**src/rtl/pwm_core.sv**
```systemverilog
// -----------------------------------------------------------------------------
// pwm_core
// Timing engine of the pwm_generator peripheral. Takes decoded register values
// from the AXI4-Lite register file and produces a complementary PWM pair with
// dead-time insertion plus a one-cycle interrupt pulse at every period end.
// Register writes are double-buffered: they land in a staging set and are
// promoted to the active set only on a period boundary (or at once when idle).
//
// Ports:
//   ACLK          system clock, rising edge
//   ARESET        asynchronous active-high reset
//   cfg_enable    run request (level)
//   cfg_polarity  0: active-high outputs, 1: active-low outputs
//   cfg_period    terminal count, period = cfg_period + 1 cycles
//   cfg_duty      high-side on-time in cycles
//   cfg_deadtime  dead-time cycles inserted before either output turns on
//   cfg_load      one-cycle strobe capturing period/duty/deadtime/polarity
//   pwm_h, pwm_l  high-side / low-side outputs
//   period_irq    one-cycle pulse following each terminal count
//   sts_running   FSM is in RUN
//   sts_pending   staged values are waiting for a period boundary
// -----------------------------------------------------------------------------
module pwm_core #(
    parameter int CNT_WIDTH = 16,
    parameter int DT_WIDTH  = 8
) (
    input  logic                 ACLK,
    input  logic                 ARESET,
    input  logic                 cfg_enable,
    input  logic                 cfg_polarity,
    input  logic [CNT_WIDTH-1:0] cfg_period,
    input  logic [CNT_WIDTH-1:0] cfg_duty,
    input  logic [DT_WIDTH-1:0]  cfg_deadtime,
    input  logic                 cfg_load,
    output logic                 pwm_h,
    output logic                 pwm_l,
    output logic                 period_irq,
    output logic                 sts_running,
    output logic                 sts_pending
);

    typedef enum logic {IDLE, RUN} state_t;

    state_t                 state;
    state_t                 state_next;
    logic                   run_active;
    logic                   tc;
    logic                   raw_next;
    logic                   h_on;
    logic                   l_on;

    logic [CNT_WIDTH-1:0]   cnt;
    logic                   raw;
    logic [DT_WIDTH-1:0]    dt_cnt;
    logic                   pending;

    logic [CNT_WIDTH-1:0]   period_stg;
    logic [CNT_WIDTH-1:0]   duty_stg;
    logic [DT_WIDTH-1:0]    dt_stg;
    logic                   pol_stg;

    logic [CNT_WIDTH-1:0]   period_act;
    logic [CNT_WIDTH-1:0]   duty_act;
    logic [DT_WIDTH-1:0]    dt_act;
    logic                   pol_act;

    always_ff @(posedge ACLK or posedge ARESET) begin
        if (ARESET) begin
            state <= IDLE;
        end else begin
            state <= state_next;
        end
    end

    // run_active is only true in RUN while enable is still held, so dropping
    // enable stops the counter and forces outputs inactive on the very next edge.
    always_comb begin
        state_next = state;
        run_active = 1'b0;
        tc         = 1'b0;
        case (state)
            IDLE: begin
                if (cfg_enable) begin
                    state_next = RUN;
                end
            end
            RUN: begin
                run_active = cfg_enable;
                tc         = cfg_enable && (cnt == period_act);
                if (!cfg_enable) begin
                    state_next = IDLE;
                end
            end
            default: state_next = IDLE;
        endcase
    end

    // Period counter only wraps through the terminal count, so an all-ones
    // period still gives 2^CNT_WIDTH cycles without relying on overflow.
    always_ff @(posedge ACLK or posedge ARESET) begin
        if (ARESET) begin
            cnt        <= '0;
            period_irq <= 1'b0;
        end else begin
            period_irq <= tc;
            if (!run_active || tc) begin
                cnt <= '0;
            end else begin
                cnt <= cnt + CNT_WIDTH'(1);
            end
        end
    end

    // A load that coincides with the terminal count bypasses staging so the
    // new values govern the period that starts on the next cycle.
    always_ff @(posedge ACLK or posedge ARESET) begin
        if (ARESET) begin
            pending    <= 1'b0;
            period_stg <= '0;
            duty_stg   <= '0;
            dt_stg     <= '0;
            pol_stg    <= 1'b0;
            period_act <= '0;
            duty_act   <= '0;
            dt_act     <= '0;
            pol_act    <= 1'b0;
        end else if (cfg_load && tc) begin
            period_act <= cfg_period;
            duty_act   <= cfg_duty;
            dt_act     <= cfg_deadtime;
            pol_act    <= cfg_polarity;
            pending    <= 1'b0;
        end else begin
            if (pending && (tc || state == IDLE)) begin
                period_act <= period_stg;
                duty_act   <= duty_stg;
                dt_act     <= dt_stg;
                pol_act    <= pol_stg;
                pending    <= 1'b0;
            end
            if (cfg_load) begin
                period_stg <= cfg_period;
                duty_stg   <= cfg_duty;
                dt_stg     <= cfg_deadtime;
                pol_stg    <= cfg_polarity;
                pending    <= 1'b1;
            end
        end
    end

    assign raw_next = run_active && (cnt < duty_act);

    // dt_cnt holds how many cycles raw has kept its current value (saturating).
    // It is cleared while stopped so both sides observe the dead time on start.
    always_ff @(posedge ACLK or posedge ARESET) begin
        if (ARESET) begin
            raw    <= 1'b0;
            dt_cnt <= '0;
        end else begin
            raw <= raw_next;
            if (!run_active || (raw_next != raw)) begin
                dt_cnt <= '0;
            end else if (dt_cnt != '1) begin
                dt_cnt <= dt_cnt + DT_WIDTH'(1);
            end
        end
    end

    assign h_on = run_active &&  raw && (dt_cnt >= dt_act);
    assign l_on = run_active && !raw && (dt_cnt >= dt_act);

    always_ff @(posedge ACLK or posedge ARESET) begin
        if (ARESET) begin
            pwm_h <= 1'b0;
            pwm_l <= 1'b0;
        end else begin
            pwm_h <= h_on ^ pol_act;
            pwm_l <= l_on ^ pol_act;
        end
    end

    assign sts_running = (state == RUN);
    assign sts_pending = pending;

endmodule

```
**config.mk**
```make
export PLATFORM = asap7
export DESIGN_NAME = pwm_core
export DESIGN_NICKNAME = d
export VERILOG_FILES = /design/src/rtl/pwm_core.sv
export SDC_FILE = /design/constraint.sdc
export NUM_CORES = 1
export LEC_CHECK = 0
export BUFFER_PORTS_ARGS = -buffer_cell BUFx2_ASAP7_75t_R
export CAP_MARGIN = 20
export CORE_UTILIZATION = 35
export CORNER = WC
export CTS_BUF_LIST = BUFx16f_ASAP7_75t_R
export DETAILED_ROUTE_END_ITERATION = 8
export HOLD_SLACK_MARGIN = 15.0
export MAX_ROUTING_LAYER = M5
export SYNTH_ARGS = -nofsm -noshare
export SYNTH_HDL_FRONTEND = slang
export SYNTH_SLANG_ARGS = --single-unit
```
**constraint.sdc**
```tcl
# times in ps, capacitances in fF
create_clock -name ACLK -period 794 [get_ports ACLK]
set_clock_uncertainty 10 [all_clocks]
set_input_delay 79.4 -clock ACLK [delete_from_list [all_inputs] [get_ports ACLK]]
set_output_delay 79.4 -clock ACLK [all_outputs]
set_load 2 [all_outputs]
```
==> qor.csv, run 1 <==
metric,value,unit
Slew @ Worst Pin,333,ps
fraction of layout cells with a size suffix above 1,31.9,%
"top cells by area, synth","DFFASRHQNx1 48%, OA21x2 11%, NAND2x1 11%, AOI211x1 3.2%, XOR2x2 2.5%",
mean post-synth cell area,0.154,µm²
CTS Buf Count,9,
YS warnings,1,
first-pass GRT wire length,2.63,mm
CP cell instances,"XOR2x2, OR4x1, OR5x1, OR4x1, BUFx6f, NAND2x1, OA21x2, OA21x2",
Clock Sink Count,112,
Synth cell types,38,
NumNets Final,765,
Post-Syn Area,88.4,µm²
post-synth top area share,48.0,%
Initial DRC Count,117,
crit path DAT,730,ps
Die W,17.9,µm
Worst VDD drop,1.23,mV
post-synthesis sequential area ratio,48.0,%
Mapped Cells,575,
CP bufs+invs,1,
setup ws final,93.2,ps
num rows,58,
ys flop type,DFFASRHQNx1,
post-synthesis async set-or-reset flop share,100,%
"Clk Latency, worst-skew pair",68,ps
Final Setup Violations,0,
die area,320,µm²
Antenna Cells,0,
core area,248,µm²
Slew Limit Fails,24,
root buf cell,BUFx16f,
Initial Utilization,35.7,%
max-cap viol count,0,
Final period util,88.3,%
Slowest cell on crit path,DFFASRHQNx1,
beginning of the critical path,cnt[8]$_DFF_PP0_,
max_slew headroom,-4.08,%
hold path cells,2,
"CTS clk-pin slew, worst paths",19,ps
routed wire length,1.62,mm
largest net degree at the start of global routing,83,
fmax,1430,MHz
Global Route Usage Sum,8.08,%
top-count cell post-synth,DFFASRHQNx1,
CTS tree,done,
wire length per cell,1.92,µm
RSZ-0062 raised after global routing,no,
RD Place Congestion,0.609,
final setup TNS,0,ps
total gr overflow,0,
minimum clock period,701,ps
Post-CTS Repair Setup Buffers,0,
CP top delay family,simple AND/OR/NAND/NOR gates,
DR pass1 iterations,4,
power per cell area,2920,mW/mm²
"non-filler cells, final",840,
"flops & latches, synth",112,
largest area contributor in the netlist,DFFASRHQNx1,
DPL Wire Length,1.16,mm
cell depth of the worst setup path,8,
required time of the critical path,823,ps
io pins,50,
hold crit path type,input port to flop,
Final ANT Viol Nets,0,
area grow syn2layout,14.6,%
Slowest Stage Delay on Critical Path,131,ps
crit end category,flop,
top post-synthesis cells by count,"112 x DFFASRHQNx1, 108 x NAND2x1, 94 x OA21x2",
CP Launch Type,flop,
failing checks,slew limit,
worst r2r path cells,8,
CP Class,flop to flop,
H-tree Lvls,3,
I/O Buffers,49,
via count,5622,
Hold Fails Final Rpt,0,
post-DR vias/cell,6.69,
worst flop-to-flop path startpoint,cnt[8]$_DFF_PP0_,
status,"finished, violations left",
vias in the first global route,5273,
hold_sp,cfg_enable,
P_leak,903,nW
CTS Buffer Depth,2,
placed cell count,824,
DRC,0,
Die Ht,17.9,µm
Place WS,114,ps
CP max FO,82,
==> registers in the layout (all words and copies together), names as in the netlist <==
signal / count
dt_cnt: 8
duty_stg: 16
dt_act: 8
period_irq: 1
period_stg: 16
pol_act: 1
pol_stg: 1
sts_running: 1
sts_pending: 1
pwm_l: 1
duty_act: 16
raw: 1
period_act: 16
dt_stg: 8
pwm_h: 1
cnt: 16
==> worst reg2reg max path, delay by kind of cell, from the launching register on <==
| family | cells | stage delay [ps] |
|---|---|---|
| AO/OA/AOI/OAI | 2 | 78 |
| XOR/XNOR | 1 | 59 |
| buffers and inverters | 1 | 57 |
| AND/OR/NAND/NOR | 4 | 338 |
| flip-flops | 1 | 131 |
==> area by class of cell <==
cell class              count  area [µm²]
clock inverters             6       0.379
multi-input cells         387        41.1
clock buffers               9        2.89
inverters                  40        1.79
fillers                  1170         146
flip-flops and latches    112        42.5
tie cells                 112        4.90
well taps                 116        3.38
repair buffers             58        4.43
==> worst paths after layout <==
path                                         endpoint  slack (ps)
max                             dt_act[1]$_DFFE_PP0P_          93
min                             sts_running$_DFF_PP0_          35
max reg2reg                     dt_act[1]$_DFFE_PP0P_          93
min reg2reg                period_stg[14]$_DFFE_PP0P_          96
max in group asynchronous   period_act[5]$_DFFE_PP0P_         515
min in group asynchronous       dt_cnt[6]$_DFFE_PP0P_          59
==> cells in the final DEF, fill, tap and decap left out, drive strengths merged, types with 7 or more instances in the layout <==
cell | Yosys | routed
AND3 | 20 | 20
AO22 | 10 | 10
XNOR2 | 10 | 10
AOI211 | 16 | 16
OA21 | 94 | 94
AO21 | 23 | 23
NAND2 | 109 | 109
OR3 | 13 | 13
DFFASRHQN | 112 | 112
AND2 | 7 | 7
INV | 40 | 46
NOR2 | 19 | 19
BUF | 35 | 67
TIEHI | 1 | 112
XOR2 | 14 | 14
==> cells by family (layout without fill, tap and decap cells) <==
kind of cell | Yosys count | in the layout | synth area share, %
buf+inv | 75 | 113 | 5.47
compound gates | 173 | 173 | 22.8
flops | 112 | 112 | 48.0
fa+ha+maj | 1 | 1 | 0.148
other cells | 1 | 112 | 0.0495
xor+xnor | 24 | 24 | 4.37
simple gates | 189 | 189 | 19.2
==> timing repair <==
item                      CTS  global route
resized for setup           0             0
hold endpoints to repair    1             0
hold buffers                1             0
==> report_power, final <==
part | total [mW] | leakage, nW | switching (mW) | internal, mW
registers | 0.131 | 273 | 0.0110 | 0.119
logic | 0.0547 | 561 | 0.0253 | 0.0289
clock network | 0.111 | 68.6 | 0.0479 | 0.0627
total | 0.296 | 903 | 0.0841 | 0.211
==> stage by stage <==
| stage | power, mW | hold slack (ps) | area, µm² | util (%) |
|---|---|---|---|---|
| 2_1_floorplan | 0.178 | 50.5 | 93.3 | - |
| 3_3_place_gp | 0.186 | 80.7 | 98.0 | 39.6 |
| 3_5_place_dp | 0.187 | 81.1 | 98.0 | 39.6 |
| 4_1_cts | 0.298 | 33.8 | 101 | 40.9 |
| 5_1_grt | 0.305 | 33.7 | 101 | 40.9 |
| 6_report | 0.296 | 34.8 | 101 | 40.9 |
==> layer usage <==
layer  vias up  part of all wire, %  wire [µm]  GRT usage, %
M1        2127                    -          -             -
M7           -                    0          0             -
M5           0                  2.6         42          1.64
M3         226                   49        793          11.9
M6           0                    0          0             -
M2        3223                   43        690          15.5
M4          46                  5.5         89          1.38
No activity file was read; power rests on OpenSTA's default activity.
==> inputs of run 2 (changes only) <==
Settings changed: CORE_UTILIZATION 35 to 40.
==> run 2 against run 1 <==
The run still ends with slew limit unresolved. Via count up 0.89%. Combinational power is essentially flat. Fmax is 2.7% higher. Count of clock-buffer cells in the layout unchanged. Critical path type unchanged. Largest cell class unchanged. Largest power group unchanged.
==> qor.csv, run 2 (synthesis gave the netlist of run 1 again) <==
metric,value,unit
crit end category,flop,
clock power share,37.8,%
Final ANT Viol Nets,0,
"commonest cells after routing, fill and taps aside","112 x DFFASRHQNx1, 112 x TIEHIx1, 108 x NAND2x1, 94 x OA21x2, 52 x BUFx2",
fraction of layout cells with a size suffix above 1,32.2,%
Slowest cell on crit path,DFFASRHQNx1,
CP cell instances,"XOR2x2, OR4x1, OR5x1, OR4x1, BUFx6f, NAND2x1, OA21x2, OA21x2",
total length of routed M4 wires,90,µm
CTS tree,done,
CP Class,flop to flop,
CP max FO,82,
Clock Sink Count,112,
Slowest Stage Delay on Critical Path,118,ps
crit path DAT,707,ps
CTS resizes,0,
fmax,1470,MHz
CTS Buffer Depth,2,
Initial Utilization,41.0,%
worst flop-to-flop path startpoint,cnt[4]$_DFF_PP0_,
M3 routed WL,761,µm
net switching power,0.0854,mW
Die Ht,16.9,µm
Worst VDD drop,1.17,mV
via count,5672,
post-DR vias/cell,6.80,
DPL Wire Length,1.15,mm
io pins,50,
NumNets Final,766,
sequential power share,43.8,%
Slew Limit Fails,22,
required time of the critical path,818,ps
power per cell area,2940,mW/mm²
P_leak,913,nW
wire length per cell,1.93,µm
worst r2r path cells,8,
"CTS clk-pin slew, worst paths",18,ps
Hold Fails Final Rpt,0,
M3 usage,13.1,%
GRT M4 Usage,1.32,%
Die W,16.9,µm
GR M2 Demand/Resource,18.3,%
DRC,0,
minimum clock period,682,ps
combinational power share,18.4,%
status,"finished, violations left",
max-cap viol count,0,
CTS Buf Count,9,
CP Launch Type,flop,
final setup TNS,0,ps
RSZ-0062 raised after global routing,no,
root buf cell,BUFx16f,
wl on M2,718,µm
vias in the first global route,5192,
Final Total Pwr,0.298,mW
area grow syn2layout,14.8,%
DR pass1 iterations,4,
"Clk Latency, worst-skew pair",68,ps
RD Place Congestion,0.586,
Post-CTS Repair Setup Buffers,0,
R2R Path End,dt_act[1]$_DFFE_PP0P_,
Int Power,0.212,mW
Final Setup Violations,0,
I/O Buffers,49,
H-tree Lvls,3,
Setup crit end,dt_act[1]$_DFFE_PP0P_,
Global Route Usage Sum,9.20,%
core area,216,µm²
largest net degree at the start of global routing,83,
Antenna Cells,0,
die area,285,µm²
max_slew headroom,-6.07,%
hold crit path type,input port to flop,
total gr overflow,0,
beginning of the critical path,cnt[4]$_DFF_PP0_,
Worst R2R Setup Slack,112,ps
Initial DRC Count,177,
Final period util,85.9,%
first-pass GRT wire length,2.62,mm
Slew @ Worst Pin,339,ps
num rows,54,
routed wire length,1.61,mm
sw frac,28.6,%
failing checks,slew limit,
GR peak layer,M2,
-- run 2: cell count changes in the layout (fill, tap and decap cells not counted) --
cell	delta
BUFx3	-3
BUFx5	-1
BUFx6f	+5
INVx1	-1
INVx3	+2
-- run 2: area by class of cell --
| type | count | area (µm²) |
|---|---|---|
| clock inverters | 7 | 0.481 |
| multi-input cells | 387 | 41.1 |
| inverters | 40 | 1.79 |
| well taps | 108 | 3.15 |
| fillers | 1069 | 114 |
| repair buffers | 59 | 4.78 |
| tie cells | 112 | 4.90 |
| clock buffers | 9 | 2.89 |
| flip-flops and latches | 112 | 42.5 |
-- run 2: metal layers --
metal / vias to the layer above / part of all wire, %
M3: 229 / 47
M4: 51 / 5.6
M7: - / 0
M5: 0 / 2.6
M2: 3261 / 45
M1: 2131 / -
M6: 0 / 0
-- run 2: repair_timing --
| item | in CTS | in global routing |
|---|---|---|
| endpoints found under the hold margin | 1 | 0 |
| hold buffers | 1 | 0 |
| setup endpoints to repair | 0 | 0 |
-- run 2: metrics by stage --
| stage | util [%] | instance area (µm²) | hold WS, ps | cells | setup slack (ps) |
|---|---|---|---|---|---|
| floorplan | - | 93.3 | 50.5 | 686 | 176 |
| global placement | 45.5 | 98.1 | 80.7 | 817 | 147 |
| detailed placement | 45.5 | 98.1 | 81.9 | 817 | 135 |
| CTS | 47.1 | 102 | 35.0 | 834 | 131 |
| global route | 47.1 | 102 | 35.0 | 834 | 110 |
| finish | 47.1 | 102 | 35.4 | 834 | 112 |
-- run 2: worst max-delay path: cells and delay by family, from the launching register on --
| family | cells | cell delay (ps) |
|---|---|---|
| flip-flops | 1 | 118 |
| AND/OR/NAND/NOR | 4 | 253 |
| buffers and inverters | 1 | 53 |
| AO/OA/AOI/OAI | 2 | 74 |
| XOR/XNOR | 1 | 56 |
-- run 2: power by group through the flow --
stage | Clock, mW | Combinational [mW] | Sequential (mW)
floorplan | 0 | 0.0468 | 0.131
global placement | 0 | 0.0541 | 0.132
detailed placement | 0 | 0.0547 | 0.132
CTS | 0.115 | 0.0550 | 0.131
global route | 0.118 | 0.0580 | 0.131
finish | 0.113 | 0.0550 | 0.131
-- run 2: worst min-delay path by stage --
stage,start,to,slack (ps),depth (start not counted)
after floorplan,cfg_enable,sts_running$_DFF_PP0_,51,0
after global placement,cfg_enable,sts_running$_DFF_PP0_,81,1
after detailed placement,cfg_enable,sts_running$_DFF_PP0_,82,1
after CTS,cfg_enable,sts_running$_DFF_PP0_,35,2
after global routing,cfg_enable,sts_running$_DFF_PP0_,35,2
final,cfg_enable,sts_running$_DFF_PP0_,35,2
==> inputs of run 3 (changes only) <==
Settings changed: CAP_MARGIN 20 to 30.
Clock period 794 ps to 620 ps, I/O delays scaled along.
==> run 3 against run 2 <==
The flow now finishes without violations. First-iteration DRC count shrank 25%. Fmax grew 14%. Clock power grew 31%. Setup slack lost 89 ps. Sequential share of layout area shrank 0.64 points. Critical endpoint is now duty_act[3]$_DFFE_PP0P_. Highest routed layer unchanged.
==> qor.csv, run 3 (synthesis gave the netlist of run 1 again) <==
metric,value,unit
sw frac,29.1,%
Final Setup Violations,0,
crit-path most repeated cell,OR4x1,
vias in the first global route,5305,
Multi-input gate area,41.1,µm²
num rows,54,
CP Class,flop to flop,
Worst R2R Setup Slack,23,ps
largest net degree at the start of global routing,68,
RD Place Congestion,0.595,
crit end category,flop,
Antenna Cells,0,
Int Power,0.273,mW
Die Ht,16.9,µm
"CTS clk-pin slew, worst paths",18,ps
max-cap viol count,0,
highest routed metal layer,M5,
Final ANT Viol Nets,0,
I/O Buffers,49,
Slowest Stage Delay on Critical Path,109,ps
CP cell instances,"XOR2x2, OR4x1, OR5x1, OR4x1, BUFx6f, BUFx3, NOR2x1, AOI211x1, AO21x2",
fmax,1670,MHz
max_slew headroom,20.7,%
minimum clock period,597,ps
Initial Utilization,41.0,%
CTS Hold Buffers Added,1,
hold crit path type,input port to flop,
WHS Endpoint,sts_running$_DFF_PP0_,
DRC,0,
Slew Limit Fails,0,
required time of the critical path,667,ps
power per cell area,3740,mW/mm²
worst flop-to-flop path startpoint,cnt[4]$_DFF_PP0_,
CP max FO,20,
total gr overflow,0,
Slew @ Worst Pin,254,ps
RSZ-0062 raised after global routing,no,
sequential power share,43.2,%
NumNets Final,784,
root buf cell,BUFx16f,
R2R Path End,duty_act[3]$_DFFE_PP0P_,
Clock Sink Count,112,
combinational power share,18.4,%
CP Launch Type,flop,
FILL cells,1084,
Final Total Pwr,0.386,mW
net switching power,0.112,mW
wl on M2,727,µm
core area,216,µm²
DPL Wire Length,1.21,mm
crit path DAT,644,ps
fraction of layout cells with a size suffix above 1,33.9,%
post-DR vias/cell,6.75,
Worst VDD drop,1.53,mV
"commonest cells after routing, fill and taps aside","112 x DFFASRHQNx1, 112 x TIEHIx1, 108 x NAND2x1, 94 x OA21x2, 64 x BUFx2",
Initial DRC Count,133,
CTS Buffer Depth,2,
via count,5753,
Sequential Area,42.5,µm²
first-pass GRT wire length,2.68,mm
hold path cells,2,
H-tree Lvls,3,
wire length per cell,1.94,µm
die area,285,µm²
CTS Buf Count,9,
clock power share,38.4,%
M3 routed WL,783,µm
io pins,50,
total length of routed M4 wires,97,µm
worst r2r path cells,9,
P_leak,950,nW
routed wire length,1.65,mm
CTS tree,done,
Final period util,96.3,%
Fin Hold WS,19.2,ps
DR pass1 iterations,4,
Die W,16.9,µm
"Clk Latency, worst-skew pair",69,ps
status,completed,
Slowest cell on crit path,DFFASRHQNx1,
area grow syn2layout,16.6,%
CTS resizes,0,
final setup TNS,0,ps
Post-CTS Repair Setup Buffers,0,
Global Route Usage Sum,9.44,%
Hold Fails Final Rpt,0,
hold_sp,cfg_enable,
## run 3: layout make-up
class                   instances  area share [%]
clock inverters                 7           0.580
multi-input cells             387            39.9
well taps                     108            3.05
inverters                      40            1.74
tie cells                     112            4.75
flip-flops and latches        112            41.2
repair buffers                 77            6.05
clock buffers                   9            2.80
## run 3: metrics by stage
step | cell area, µm² | cells | worst slack [ps] | utilization (%)
2_1_floorplan | 93.3 | 686 | 19.6 | -
3_3_place_gp | 99.6 | 835 | 32.0 | 46.2
3_5_place_dp | 99.6 | 835 | 31.7 | 46.2
4_1_cts | 103 | 852 | 27.9 | 47.8
5_1_grt | 103 | 852 | 12.0 | 47.8
6_report | 103 | 852 | 22.7 | 47.8
## run 3: worst max-delay path by stage
stage                                from                       to  slack, ps  depth (start not counted)
6_report                 cnt[4]$_DFF_PP0_  duty_act[3]$_DFFE_PP0P_         23                          9
5_1_grt        period_act[13]$_DFFE_PP0P_    dt_act[3]$_DFFE_PP0P_         12                          9
4_1_cts        period_act[13]$_DFFE_PP0P_  duty_act[3]$_DFFE_PP0P_         28                          9
3_5_place_dp             cnt[4]$_DFF_PP0_  duty_act[4]$_DFFE_PP0P_         32                          9
3_3_place_gp             cnt[4]$_DFF_PP0_    dt_act[6]$_DFFE_PP0P_         32                          9
2_1_floorplan                      ARESET         cnt[0]$_DFF_PP0_         20                          1
## run 3: power by group through the flow
| stage | Sequential (mW) | Clock, mW | Combinational (mW) |
|---|---|---|---|
| after floorplan | 0.168 | 0 | 0.0598 |
| after CTS | 0.167 | 0.150 | 0.0711 |
| after detailed placement | 0.169 | 0 | 0.0707 |
| after global placement | 0.169 | 0 | 0.0699 |
| after global routing | 0.168 | 0.155 | 0.0751 |
| final | 0.167 | 0.148 | 0.0710 |
## run 3: worst max-delay path: cells and delay by family (launching register included)
family                    cells  cell delay (ps)
AOI/OAI and AO/OA             2               67
xor gates and xnor gates      1               52
buffers and inverters         2              110
DFF                           1              109
and+or+nand+nor               4              232
## run 3: per-layer routing
layer	track usage (%)	up-vias
M6	-	0
M4	1.40	48
M2	18.4	3293
M3	13.6	244
M5	2.21	0
M1	-	2168
M7	-	-
